<file path="src/rtl/raycast_pkg.sv">
// Shared constants and helpers for the raycaster angle/pose datapath.
// Angles are carried internally as unsigned 1/8-degree counts (a8).
package raycast_pkg;

    localparam int ANGLE_W = 10;
    localparam int POS_W   = 13;
    localparam int A8_W    = 12;
    localparam int COL_W   = 8;

    // One full turn in 1/8-degree units, and thousandths per eighth.
    localparam logic [A8_W-1:0]    ANGLE_FULL_EIGHTHS = 12'd2880;
    localparam logic [ANGLE_W-1:0] FRAC_STEP          = 10'd125;

    // Pose presented while idle after reset: (96, 96) facing 90.000 deg.
    localparam logic [POS_W-1:0]   RESET_POS     = 13'd96;
    localparam logic [ANGLE_W-1:0] RESET_ANGLE_X = 10'd90;
    localparam logic [ANGLE_W-1:0] RESET_ANGLE_Y = 10'd0;
    localparam logic [A8_W-1:0]    RESET_A8      = 12'd720;

    // Sweep FSM encoding.
    localparam logic [1:0] ST_IDLE = 2'd0;
    localparam logic [1:0] ST_LOAD = 2'd1;
    localparam logic [1:0] ST_EMIT = 2'd2;
    localparam logic [1:0] ST_DONE = 2'd3;

    // Thousandths {0,125,..,875} -> eighths 0..7 by threshold compare.
    function automatic logic [2:0] frac_to_eighths(
        input logic [ANGLE_W-1:0] frac
    );
        logic [2:0] e;
        if (frac >= FRAC_STEP * 10'd7)      e = 3'd7;
        else if (frac >= FRAC_STEP * 10'd6) e = 3'd6;
        else if (frac >= FRAC_STEP * 10'd5) e = 3'd5;
        else if (frac >= FRAC_STEP * 10'd4) e = 3'd4;
        else if (frac >= FRAC_STEP * 10'd3) e = 3'd3;
        else if (frac >= FRAC_STEP * 10'd2) e = 3'd2;
        else if (frac >= FRAC_STEP)         e = 3'd1;
        else                                e = 3'd0;
        return e;
    endfunction

    // Eighths 0..7 -> thousandths 0..875.
    function automatic logic [ANGLE_W-1:0] eighths_to_frac(
        input logic [2:0] e
    );
        logic [ANGLE_W-1:0] f;
        unique case (e)
            3'd0: f = 10'd0;
            3'd1: f = 10'd125;
            3'd2: f = 10'd250;
            3'd3: f = 10'd375;
            3'd4: f = 10'd500;
            3'd5: f = 10'd625;
            3'd6: f = 10'd750;
            3'd7: f = 10'd875;
            default: f = 10'd0;
        endcase
        return f;
    endfunction

endpackage

</file>
<file path="src/rtl/angle_mod_addsub.sv">
// Combinational a +/- b on 1/8-degree angles, wrapped into 0..2879.
// Both operands are assumed already inside one turn.
module angle_mod_addsub
    import raycast_pkg::*;
(
    input  logic [A8_W-1:0] a,
    input  logic [A8_W-1:0] b,
    input  logic            sub,
    output logic [A8_W-1:0] y
);

    logic [A8_W:0] sum;
    logic [A8_W:0] diff;
    logic [A8_W:0] full;

    // Single conditional correction is enough since |a op b| < 2 turns.
    always_comb begin
        full = {1'b0, ANGLE_FULL_EIGHTHS};
        sum  = {1'b0, a} + {1'b0, b};
        diff = {1'b0, a} - {1'b0, b};
        y    = a;
        if (sub) begin
            if (diff[A8_W]) y = 12'(diff + full);
            else            y = diff[A8_W-1:0];
        end else begin
            if (sum >= full) y = 12'(sum - full);
            else             y = sum[A8_W-1:0];
        end
    end

endmodule

</file>
<file path="src/rtl/ray_angle_generator.sv">
// Per-frame ray sweep: snapshots pose on frame_start, then emits one
// ray angle per column, leftmost first, over a valid/ready handshake.
module ray_angle_generator
    import raycast_pkg::*;
#(
    parameter int NUM_COLUMNS  = 160,
    parameter int FOV_EIGHTHS  = 480,
    parameter int STEP_EIGHTHS = 3
) (
    input  logic        clock,
    input  logic        reset,
    input  logic        frame_start,
    input  logic [12:0] playerX,
    input  logic [12:0] playerY,
    input  logic [9:0]  angle_X,
    input  logic [9:0]  angle_Y,
    input  logic        ray_ready,
    output logic        ray_valid,
    output logic [7:0]  ray_column,
    output logic [9:0]  ray_angle_X,
    output logic [9:0]  ray_angle_Y,
    output logic [12:0] ray_playerX,
    output logic [12:0] ray_playerY,
    output logic        busy,
    output logic        frame_done
);

    localparam logic [A8_W-1:0]  HALF_FOV = 12'(FOV_EIGHTHS / 2);
    localparam logic [A8_W-1:0]  STEP     = 12'(STEP_EIGHTHS);
    localparam logic [COL_W-1:0] LAST_COL = 8'(NUM_COLUMNS - 1);

    logic [1:0]       state_q,  state_d;
    logic [A8_W-1:0]  a8_q,     a8_d;
    logic [A8_W-1:0]  snap_a8_q, snap_a8_d;
    logic [COL_W-1:0] col_q,    col_d;
    logic [POS_W-1:0] px_q,     px_d;
    logic [POS_W-1:0] py_q,     py_d;

    logic [A8_W-1:0]  in_a8;
    logic [A8_W-1:0]  a8_left;
    logic [A8_W-1:0]  a8_next;
    logic             handshake;
    logic             last_col;

    assign handshake = (state_q == ST_EMIT) && ray_ready;
    assign last_col  = (col_q == LAST_COL);

    // Input angle (degrees + thousandths) folded into eighths.
    assign in_a8 = 12'({angle_X, 3'b000})
                 + {9'd0, frac_to_eighths(angle_Y)};

    // Leftmost ray: snapshot angle plus half the field of view.
    angle_mod_addsub u_add_half_fov (
        .a   (snap_a8_q),
        .b   (HALF_FOV),
        .sub (1'b0),
        .y   (a8_left)
    );

    // Next column to the right: one step clockwise.
    angle_mod_addsub u_sub_step (
        .a   (a8_q),
        .b   (STEP),
        .sub (1'b1),
        .y   (a8_next)
    );

    // Sweep sequencing; frame_start outside IDLE is dropped.
    always_comb begin
        state_d = state_q;
        unique case (state_q)
            ST_IDLE: if (frame_start) state_d = ST_LOAD;
            ST_LOAD: state_d = ST_EMIT;
            ST_EMIT: if (handshake && last_col) state_d = ST_DONE;
            ST_DONE: state_d = ST_IDLE;
            default: state_d = ST_IDLE;
        endcase
    end

    // Datapath next values: snapshot, initial ray, per-column step.
    always_comb begin
        a8_d      = a8_q;
        snap_a8_d = snap_a8_q;
        col_d     = col_q;
        px_d      = px_q;
        py_d      = py_q;
        unique case (state_q)
            ST_IDLE: begin
                if (frame_start) begin
                    snap_a8_d = in_a8;
                    px_d      = playerX;
                    py_d      = playerY;
                end
            end
            ST_LOAD: begin
                a8_d  = a8_left;
                col_d = '0;
            end
            ST_EMIT: begin
                if (handshake && !last_col) begin
                    a8_d  = a8_next;
                    col_d = col_q + 8'd1;
                end
            end
            default: ;
        endcase
    end

    // FSM state register.
    always_ff @(posedge clock) begin
        if (reset) state_q <= ST_IDLE;
        else       state_q <= state_d;
    end

    // Datapath registers: ray angle, column and pose snapshot.
    always_ff @(posedge clock) begin
        if (reset) begin
            a8_q      <= RESET_A8;
            snap_a8_q <= RESET_A8;
            col_q     <= '0;
            px_q      <= RESET_POS;
            py_q      <= RESET_POS;
        end else begin
            a8_q      <= a8_d;
            snap_a8_q <= snap_a8_d;
            col_q     <= col_d;
            px_q      <= px_d;
            py_q      <= py_d;
        end
    end

    assign ray_valid   = (state_q == ST_EMIT);
    assign busy        = (state_q != ST_IDLE);
    assign frame_done  = (state_q == ST_DONE);
    assign ray_column  = col_q;
    assign ray_angle_X = {1'b0, a8_q[A8_W-1:3]};
    assign ray_angle_Y = eighths_to_frac(a8_q[2:0]);
    assign ray_playerX = px_q;
    assign ray_playerY = py_q;

endmodule

</file>
<file path="config.mk">
export PLATFORM = ihp-sg13g2
export DESIGN_NAME = ray_angle_generator
export DESIGN_NICKNAME = d
export VERILOG_FILES = /design/src/rtl/raycast_pkg.sv /design/src/rtl/angle_mod_addsub.sv /design/src/rtl/ray_angle_generator.sv
export SDC_FILE = /design/constraint.sdc
export NUM_CORES = 1
export LEC_CHECK = 0
export ABC_AREA = 1
export BUFFER_PORTS_ARGS = -buffer_cell sg13g2_buf_2
export CELL_PAD_IN_SITES_DETAIL_PLACEMENT = 1
export CELL_PAD_IN_SITES_GLOBAL_PLACEMENT = 2
export CORE_UTILIZATION = 35
export CTS_BUF_LIST = sg13g2_buf_8
export DETAILED_ROUTE_END_ITERATION = 10
export PLACE_DENSITY_LB_ADDON = 0.3
export SYNTH_ARGS = -nofsm -noshare
export SYNTH_HDL_FRONTEND = slang
export SYNTH_HIERARCHICAL = 1
export SYNTH_SLANG_ARGS = --single-unit
</file>
<file path="constraint.sdc">
create_clock -name clock -period 2.9 [get_ports clock]
set_clock_uncertainty 0.15 [all_clocks]
set_input_delay 0.145 -clock clock [delete_from_list [all_inputs] [get_ports clock]]
set_output_delay 0.145 -clock clock [all_outputs]
set_load 0.02 [all_outputs]
</file>
Word-level counts from Yosys, hierarchy flattened
Memory sizes are Yosys's and may differ from the RTL's. A register that Yosys moved wholly into a read port is not among the register bits. Cells that the tools add are included. Widths: inputs -> output; s select.

Register bits: 60. Memory bits (read-only): 80. Bits of input ports: 50. Output and inout bits: 57. Word-level logic and storage cells: 56. Memories kept: 1.

$add $sub $neg: 6. Order comparisons: 8. Equality and inequality tests: 7. Multiplexer cells: 18. Reductions and logical operators: 10.

Memory list: (no name shown) (words 8, bits a word 10, read ports 1, clocked after memory_dff 1, wr ports 0, line raycast_pkg.sv:47) `unique case (e)`.

Operators by type and width (count): $mux 12 (3); $ge 10x10->1 const B (3); $pmux 12 s2 (1); $ge 10x9->1 const B (2); $mux 3 (6); $pmux 8 s2 (1); $add 12x8->13 const B (1); $ge 13x12->1 const B (1); $sub 12x2->13 const B (1); $add 12x12->12 const B (1); $add 12x3->12 (1); $sub 12x12->12 const B (1); $ge 10x7->1 const B (1); $ge 10x8->1 const B (1); $add 8x1->8 const B (1); $eq 8x8->1 const B (1); $mux 2 (4); $mux 8 (1); $pmux 2 s4 (1); $reduce_and 2->1 (3); $eq 2x2->1 const B (2); $ne 2x1->1 const B (2); $reduce_bool 2->1 (2); $logic_and 1x1->1 (3); 5 further kinds (5).

Depth between registers and ports, before layout
Gate-level depths: netlist of the first run.

Depth after elaboration: 9. Gate-level depth with buffers: 31. Mapped depth without buffers: 31.

By module
Netlist of the first run, hierarchy kept.

By module, submodules not included: ray_angle_generator (times used 1, cells each 391, area an instance 6007.5 sq um, seq. area each 3380.2 sq um); angle_mod_addsub (times used 2, cells each 198, area an instance 1759.9 sq um, seq. area each 0.0 sq um).

Worst setup path before layout of the first run
OpenSTA, ideal clock, no wires.

Kind: reg-to-reg. Start point: register a8_q[1]. End point: register a8_q[7]. Setup time: 0.122 ns. Data arrival time: 1.758 ns. Data required time: 2.628 ns. Path slack: 0.870 ns. Cell stages (with the launch flop): 22. Path buffers: 0. Period minus slack after synthesis: 2.030 ns. Path through: dfrbpq_1 -> nor2_1 -> o21ai_1 -> a21oi_2 -> o21ai_1 -> inv_1 -> o21ai_1 -> nand2_1 -> nand3_1 -> o21ai_1 -> o21ai_1 -> nand3_1 -> nand2_1 -> o21ai_1 -> nand2_2 -> xor2_1 -> a21oi_1 -> nand2_1 -> nand2_1 -> nand2b_1 -> o21ai_1 -> o21ai_1.

Longest elaborated chain between the ends: 5.

Ends and longest elaborated chain: start, declared (line ray_angle_generator.sv:33) `logic [A8_W-1:0] a8_q, a8_d;`; start signal, assigned (line ray_angle_generator.sv:118) `a8_q <= RESET_A8;`; start signal, assigned (line ray_angle_generator.sv:124) `a8_q <= a8_d;`; $sub 12x2->13 (*) (line angle_mod_addsub.sv:20) `diff = {1'b0, a} - {1'b0, b};`; $add 12x12->12 (line angle_mod_addsub.sv:23) `if (diff[A8_W]) y = 12'(diff + full);`; $mux 12 (*) (line angle_mod_addsub.sv:23); named net a8_next[7] (line ray_angle_generator.sv:41) `logic [A8_W-1:0] a8_next;`; $mux 12 (*) (line ray_angle_generator.sv:100) `if (handshake && !last_col) begin`; $pmux 12 s2 (*) (line ray_angle_generator.sv:87) `unique case (state_q)`.

Mark *: on every way through the listed nets, which the timed path passes. The rest lies on a longest branch. The select of a mux whose other input is x is not followed. A chain may end at the register's enable or synchronous reset.

Worst setup path after layout of the first run
Same ends and word-level chain as after synthesis.

==> flow_summary.json, run 1 <==
{
  "maxSlewHeadroom_pct": 87.98,
  "first_iter_violations": 121,
  "yosys.area.top_type": "dfrbpq_1",
  "timing.max_cap.violations": 0,
  "port_buffers": 104,
  "stdcell_area_sq_um": 12440,
  "die_area_sq_um": 40000,
  "grt-ovfl-total": 0,
  "clockRootBuffer": "buf_8",
  "crit_fanout": 5,
  "critical-path-slowest-cell": "dfrbpq_1",
  "area_growth_pct": 30.53,
  "synth_seq_area_share_pct": 35.48,
  "rsz0062_at_grt": "no",
  "cts_tree": "done",
  "start_util_pct": 35.60,
  "required_ps": 2850,
  "slowest_delay_ps": 220,
  "yosys-top-cells-area": "dfrbpq_1 (35%), nand2_1 (10%), a21oi_1 (10%)",
  "routed_via_density": 4.841,
  "worstMarginPinSlew_ps": 301.3,
  "diodes": 0,
  "ys_seq_elements": 69,
  "status": "finished with violations",
  "fin_hold_ws_ps": 29.31,
  "worstSetupEndpointType": "flop",
  "die_w_microns": 200.0,
  "grt_pass1_vias": 5751,
  "yosysMostFrequentCell": "nand2_1",
  "yosys-top-cells-count": "nand2_1 (137), inv_1 (122), a21oi_1 (106)",
  "p_leak_nw": 839.4,
  "drt_pre_antenna_iters": 4,
  "drive_above_1_share_pct": 15.64,
  "clk_pin_slew_ps": 30,
  "route.vias.total": 5262,
  "drv_fanout": 1,
  "final_cells": 1087,
  "nWellTaps": 0,
  "io_pins": 107,
  "setup_tns_ps": 0,
  "yosysWarnings": 5,
  "ir_drop_mv": 4.243,
  "cts_resized": 0,
  "grt_pass1_wl_microns": 33540,
  "cts.sinks": 69,
  "synth_top_cell_area_share_pct": 35.48,
  "postCtsSetupRepairBufs": 0,
  "die_y_microns": 200.0,
  "synth-main-ff-cell": "dfrbpq_1",
  "wirelength_microns": 20420,
  "drc": 0,
  "start_kind": "flop",
  "synth_cell_types": 31,
  "finalCritPeriodShare_pct": 80.00,
  "final_nets": 1128,
  "setup_viol": 0,
  "post_drt_wl_per_cell_microns": 18.78,
  "synth_area_per_cell_sq_um": 12.11,
  "hold_class": "in2reg",
  "fmax_ghz": 0.4310,
  "grt_use_total_pct": 7.069,
  "worst_ep_arrival_time_ps": 2270,
  "hpwl_microns": 16430,
  "finish.utilization_pct": 46.47,
  "critical_path.cell_chain": "nor2_1, o21ai_1, a21oi_2, o21ai_1, inv_1, o21ai_1, nand2_1, nand3_1, o21ai_1, o21ai_1, nand3_1, nand2_1, o21ai_1, nand2_2, xor2_1, a21oi_1, nand2_1, nand2_1, nand2b_1, o21ai_1, o21ai_1",
  "antenna_found_initial": 0,
  "finalHoldViolCount": 0,
  "p_per_area_nw_per_um2": 270.5,
  "clk_path_buf_depth": 2,
  "criticalPathCategory": "reg2reg",
  "violations": "max-fanout violations",
  "h-tree-depth": 4,
  "crit_top_cell": "o21ai_1",
  "placedInstanceArea_sq_um": 11370,
  "ant_nets": 0,
  "gp_routability_congestion": 0.5316,
  "coreArea_sq_um": 26760,
  "clkLatencyLatePin_ps": 230,
  "finalMaxSlewViolations": 0,
  "min_period_ps": 2320,
  "grt_max_degree": 17,
  "rows": 43,
  "netlist_instances": 787,
  "synth_area_sq_um": 9527,
  "cts_buffers": 17,
  "dp.cells": 1022
}
-- per-layer routing --
layer,routed length [microns],part of all wire [%],GRT usage (%),vias to the layer above
Metal1,-,-,-,2993
Metal5,0,0,0,-
Metal4,93,0.46,0,0
Metal2,11350,56,16.96,2246
Metal3,8972,44,11.79,23
-- metrics by stage --
step,power [mW],setup WS [ps]
final,3.364,580.0
after global routing,3.600,231.7
after CTS,3.396,531.6
after detailed placement,2.628,555.4
after global placement,2.609,592.1
after floorplan,2.360,870.2
-- sequential cells by signal, indices dropped and copies added (netlist names) --
| register | count |
|---|---|
| ray_angle_Y | 9 |
| ray_playerY | 13 |
| snap_a8_q | 12 |
| state_q | 2 |
| ray_playerX | 13 |
| a8_q | 12 |
| ray_column | 8 |
-- power by group --
group / internal, mW / switching, mW / total (mW)
sequential: 1.45 / 0.0669 / 1.52
combinational: 0.457 / 0.668 / 1.13
clock: 0.437 / 0.283 / 0.721
total: 2.35 / 1.02 / 3.36
-- worst paths after layout --
kind | endpoint | cells after the start | from | slack [ps]
setup / recovery | a8_q[7] | 21 | a8_q[1] | 580
hold / removal | snap_a8_q[0] | 4 | angle_Y[7] | 30
setup reg to reg | a8_q[7] | 21 | a8_q[1] | 580
hold reg to reg | ray_playerY[0] | 2 | ray_playerY[0] | 130
-- critical path: cells and delay by family, from the launching register on --
family | cells | cell delay (ps)
AOI/OAI and AO/OA | 10 | 1050
xor gates and xnor gates | 1 | 110
buffers and inverters | 1 | 70
DFF | 1 | 220
and+or+nand+nor | 9 | 600
-- logic make-up (layout without fill, tap and decap cells) --
group,count (synthesis),after routing,share of synthesized area [%]
flops,69,69,35.48
compound gates,213,213,20.83
other cells,2,144,0.1524
simple gates,294,294,25.75
xor+xnor,48,48,7.313
buf+inv,161,319,10.47
-- layout make-up --
type | count | area, sq um
clock buffers | 17 | 401.0
clock inverters | 11 | 59.88
fillers | 2083 | 14320
inverters | 125 | 685.8
multi-input cells | 555 | 5135
flip-flops and latches | 69 | 3380
tie cells | 144 | 1045
repair buffers | 166 | 1729
-- timing repair --
item                       in CTS  in global routing
setup endpoints to repair       0                  0
hold endpoints to repair       37                  0
hold buffers                   37                  0
-- layout by cell type, fill, tap and decap left out, types with 17 or more instances in the layout --
cell type and count:
inv_1 133, nand2_1 137, o21ai_1 93, nor2_1 38, nand3_1 24, dfrbpq_1 69, nand2b_1 17, dlygate4sd3_1 37
a21oi_1 106, tielo 55, xnor2_1 42, buf_1 25, tiehi 89, nand2_2 37, buf_8 17, buf_2 104
(Power assumes the default switching activity.)
==> inputs of run 2 (changes only) <==
- clock period: 2.9 -> 2.4 ns (I/O delays scaled with it)
==> run 2 against run 1 <==
Against the previous run:
- the run still ends with max-fanout violations unresolved
- sequential share of layout area decreased by 0.32 points
- non-clock buffer count is 14 higher
- via count rose by 1.8%
- fmax fell by 0.95%
- clock power up 21%
- utilization grew 0.58 points
- first-iteration DRC count grew 30%
- critical endpoint unchanged
- final area rose by 1.2%
==> flow_summary.json, run 2 (synthesis results as in run 1) <==
{
  "antenna_found_initial": 0,
  "die_y_microns": 200.0,
  "port_buffers": 104,
  "grt-ovfl-total": 0,
  "cts_buffers": 17,
  "min_period_ps": 2342,
  "area_growth_pct": 32.15,
  "setup_viol": 0,
  "gp_routability_congestion": 0.5272,
  "worstSetupEndpointType": "flop",
  "drv_fanout": 1,
  "start_util_pct": 35.60,
  "post-place-ws_ps": 109.2,
  "final_nets": 1142,
  "grt_pass1_wl_microns": 33880,
  "maxSlewHeadroom_pct": 88.54,
  "fin_hold_ws_ps": 46.17,
  "grt_use_total_pct": 7.153,
  "finalCritPeriodShare_pct": 97.59,
  "hold_class": "in2reg",
  "hpwl_microns": 16320,
  "crit_family": "compound AO/OA/AOI/OAI gates",
  "critical_path.cell_chain": "nor2b_2, o21ai_1, a21oi_2, o21ai_1, inv_1, o21ai_1, nand2_1, nand3_1, o21ai_1, o21ai_1, nand3_1, nand2_1, o21ai_1, nand2_2, xor2_1, a21oi_1, nand2_1, nand2_2, nand2b_1, o21ai_1, o21ai_1",
  "drive_above_1_share_pct": 16.35,
  "clk_path_buf_depth": 2,
  "post_drt_wl_per_cell_microns": 18.79,
  "first_iter_violations": 157,
  "timing.max_cap.violations": 0,
  "h-tree-depth": 4,
  "violations": "max-fanout violations",
  "clockRootBuffer": "buf_8",
  "slowest_delay_ps": 190,
  "clk_pin_slew_ps": 30,
  "layout_commonest_cell": "nand2_1",
  "p_per_area_nw_per_um2": 327.1,
  "worstMarginPinSlew_ps": 287.4,
  "nWellTaps": 0,
  "start_kind": "flop",
  "required_ps": 2350,
  "wirelength_microns": 20690,
  "drt_pre_antenna_iters": 4,
  "crit_top_cell": "o21ai_1",
  "route.vias.total": 5356,
  "critical-path-slowest-cell": "dfrbpq_2",
  "ant_nets": 0,
  "finalWorstSetupSlack_ps": 57.80,
  "clkLatencyLatePin_ps": 230,
  "status": "finished with violations",
  "finalMaxSlewViolations": 0,
  "crit_fanout": 4,
  "total_power_mw": 4.118,
  "io_pins": 107,
  "grt_max_degree": 17,
  "worst_ep_arrival_time_ps": 2300,
  "criticalPathCategory": "reg2reg",
  "r2r_slack_ps": 60,
  "layout_common_cells": "nand2_1 (135), inv_1 (133), buf_2 (105)",
  "p_leak_nw": 840.6,
  "cts_tree": "done",
  "routed_via_density": 4.865,
  "die_w_microns": 200.0,
  "diodes": 0,
  "rows": 43,
  "drc": 0,
  "ir_drop_mv": 3.215,
  "die_area_sq_um": 40000,
  "crit_buf_inv": 1,
  "cts.sinks": 69,
  "fmax_ghz": 0.4269,
  "finalHoldViolCount": 0,
  "coreArea_sq_um": 26760,
  "rsz0062_at_grt": "yes",
  "grt_pass1_vias": 5906
}
==> run 2: area by class of cell <==
class,instances,area (sq um)
clock buffer,17,401.0
clock inverter,11,59.88
fill,2042,14170
inverter,125,685.8
multi-input combinational,555,5175
sequential,69,3382
tie,144,1045
timing repair buffer,180,1842
==> run 2: what timing repair did <==
action,4_1_cts,5_1_grt
endpoints found under the hold margin,40,0
resized for setup,0,10
setup endpoints to repair,0,6
setup buffers,0,9
hold buffers,38,0
==> run 2: worst min-delay path, cell delays in order <==
cell and delay, ps:
buf_2 70, inv_1 50, nand2_1 70, inv_1 40, a21oi_1 50
==> run 2: worst paths after layout <==
kind                      to  depth (start not counted)            start
min reg2reg  ray_playerY[10]                          2  ray_playerY[10]
min             snap_a8_q[2]                          5       angle_Y[9]
max                  a8_q[7]                         21          a8_q[0]
max reg2reg          a8_q[7]                         21          a8_q[0]
==> run 2: metal layers <==
layer / routed length [microns] / share of wire, % / vias to the layer above / track usage [%]
Metal5: 0 / 0 / - / 0
Metal4: 283 / 1.4 / 0 / 0
Metal3: 9059 / 44 / 23 / 11.61
Metal2: 11340 / 55 / 2315 / 17.57
Metal1: - / - / 3018 / -
==> run 2: metrics by stage <==
step           cells  setup TNS [ps]  instance area, sq um  utilization, %
3_3_place_gp    1026               0                 11400           42.60
2_1_floorplan    929               0                 10560               -
4_1_cts         1092               0                 12480           46.64
6_report        1101               0                 12590           47.05
3_5_place_dp    1026               0                 11400           42.60
5_1_grt         1101          -912.3                 12590           47.05
==> run 2: where the power goes <==
| part | internal, mW | switching, mW |
|---|---|---|
| clock network | 0.528 | 0.345 |
| logic | 0.578 | 0.835 |
| registers | 1.75 | 0.0769 |
| total | 2.86 | 1.26 |
==> inputs of run 3 (changes only) <==
- PLACE_DENSITY: unset -> 0.81
- PLACE_DENSITY_LB_ADDON: 0.3 -> unset
==> run 3 against run 2 <==
Against the previous run:
- the run still ends with max-fanout violations unresolved
- non-clock buffer count up 1
- critical path depth unchanged
- sequential share of layout area grew 0.054 points
- sequential power is essentially flat
- global-route usage down 0.061 points
- final area fell by 0.20%
- setup slack improved by 78 ps
- routed wire length grew 0.77%
- critical path type unchanged
==> flow_summary.json, run 3 (synthesis results as in run 1) <==
{
  "die_w_microns": 200.0,
  "cp.depth": 21,
  "drive_above_1_share_pct": 15.88,
  "setup_viol": 0,
  "hold_start": "reset",
  "p_leak_nw": 834.8,
  "maxSlewHeadroom_pct": 89.19,
  "gp_routability_congestion": 0.5166,
  "stdcell_area_sq_um": 12560,
  "final_cells": 1102,
  "h-tree-depth": 4,
  "required_ps": 2350,
  "r2r_start": "a8_q[0]",
  "finalHoldViolCount": 0,
  "layout_common_cells": "nand2_1 (136), inv_1 (133), a21oi_1 (104), buf_2 (104), o21ai_1 (93)",
  "status": "finished with violations",
  "violations": "max-fanout violations",
  "grt_pass1_vias": 5846,
  "coreArea_sq_um": 26760,
  "cts.sinks": 69,
  "routed_via_density": 4.816,
  "wl_metal2_microns": 11800,
  "fmax_ghz": 0.4416,
  "n_fill_cell": 2077,
  "worstMarginPinSlew_ps": 271.0,
  "slowest_delay_ps": 190,
  "worstSetupEndpointType": "flop",
  "area_growth_pct": 31.88,
  "clk_path_buf_depth": 2,
  "crit_buf_inv": 1,
  "drt_pre_antenna_iters": 4,
  "route.vias.total": 5307,
  "clkLatencyLatePin_ps": 230,
  "grt_max_degree": 17,
  "worst_ep_arrival_time_ps": 2220,
  "critical_path.cell_chain": "nor2b_2, o21ai_1, a21oi_2, o21ai_1, inv_1, o21ai_1, nand2_1, nand3_1, o21ai_1, o21ai_1, nand3_1, nand2_1, o21ai_1, nand2_2, xor2_1, a21oi_1, nand2_1, nand2_2, nand2b_1, o21ai_1, o21ai_1",
  "start_kind": "flop",
  "io_pins": 107,
  "finalCritPeriodShare_pct": 94.35,
  "crit_fanout": 5,
  "layout_commonest_cell": "nand2_1",
  "final_nets": 1143,
  "hpwl_microns": 16530,
  "post_drt_wl_per_cell_microns": 18.92,
  "crit_start": "a8_q[0]",
  "rows": 43,
  "criticalPathCategory": "reg2reg",
  "crit_top_cell": "o21ai_1",
  "min_period_ps": 2264,
  "routed-wl-metal3_microns": 9008,
  "placedInstanceArea_sq_um": 11400,
  "grt-ovfl-total": 0,
  "multi_input_area_sq_um": 5153,
  "grt_pass1_wl_microns": 33470,
  "worstHoldEndpoint": "a8_q[0]",
  "reg2regPathDepth": 21,
  "maxUsedRoutingLayer": "Metal4",
  "drc": 0,
  "drv_fanout": 1,
  "ir_drop_mv": 9.555,
  "start_util_pct": 35.60,
  "dr_wl_metal4_microns": 34,
  "r2r_slack_ps": 140,
  "ant_nets": 0,
  "dp.cells": 1026,
  "wirelength_microns": 20850,
  "die_area_sq_um": 40000,
  "grt_use_total_pct": 7.092,
  "antenna_found_initial": 0,
  "timing.max_cap.violations": 0,
  "first_iter_violations": 191,
  "cts_buffers": 17,
  "r2r-end": "a8_q[7]",
  "nWellTaps": 0,
  "p_per_area_nw_per_um2": 326.3,
  "hold_class": "in2reg",
  "rsz0062_at_grt": "yes",
  "crit_family": "compound AO/OA/AOI/OAI gates",
  "clockRootBuffer": "buf_8",
  "clk_pin_slew_ps": 30,
  "port_buffers": 104,
  "diodes": 0,
  "die_y_microns": 200.0,
  "seq_area_sq_um": 3382,
  "cts_tree": "done",
  "finalMaxSlewViolations": 0,
  "critical-path-slowest-cell": "dfrbpq_1",
  "hold-path-cell-count": 4
}
-- run 3: cell types whose count changed in the layout (fill, tap and decap cells not counted), sizes merged --
cell,delta
buf,+2
dlygate4sd3,-1
-- run 3: final cells by class --
type	instances	share of cell area, %
Tie cell	144	8.318
Sequential cell	69	26.92
Clock buffer	17	3.191
Clock inverter	11	0.4765
Multi-Input combinational cell	555	41.01
Timing Repair Buffer	181	14.63
Inverter	125	5.458
-- run 3: worst max path at each step --
stage / endpoint
detailed placement: a8_q[11]
floorplan: a8_q[7]
global placement: a8_q[7]
finish: a8_q[7]
CTS: a8_q[11]
global route: a8_q[11]
-- run 3: worst register-to-register path, stage delays in order (launching register included) --
cell	delay, ps
dfrbpq_1	190
nor2b_2	40
o21ai_1	130
a21oi_2	100
o21ai_1	130
inv_1	70
o21ai_1	120
nand2_1	80
nand3_1	40
o21ai_1	80
o21ai_1	150
nand3_1	130
nand2_1	50
o21ai_1	120
nand2_2	80
xor2_1	110
a21oi_1	70
nand2_1	50
nand2_2	40
nand2b_1	90
o21ai_1	50
o21ai_1	70
-- run 3: power by group --
part	total, mW	switching [mW]	internal, mW
Combinational	1.40	0.827	0.572
Sequential	1.83	0.0764	1.75
Clock	0.871	0.342	0.528
-- run 3: layer usage --
| layer | track usage, % | vias up |
|---|---|---|
| Metal4 | 0 | 0 |
| Metal1 | - | 3021 |
| Metal2 | 17.36 | 2275 |
| Metal3 | 11.56 | 11 |
| Metal5 | 0 | - |
-- run 3: what timing repair did --
| item | in CTS | in global routing |
|---|---|---|
| hold endpoints to repair | 37 | 0 |
| hold buffers | 37 | 0 |
| resized for setup | 0 | 5 |
| setup buffers | 0 | 11 |
| endpoints found under the setup margin | 0 | 6 |
-- run 3: through the flow --
step	utilization, %	hold slack [ps]	TNS (ps)	power, mW	setup WS (ps)
floorplan	-	109.3	0	2.852	370.2
global placement	42.60	124.8	0	3.163	108.4
detailed placement	42.60	129.3	0	3.179	39.17
CTS	46.58	16.67	0	4.109	15.18
global route	46.95	28.95	-597.6	4.382	-138.6
finish	46.95	28.69	0	4.100	135.6
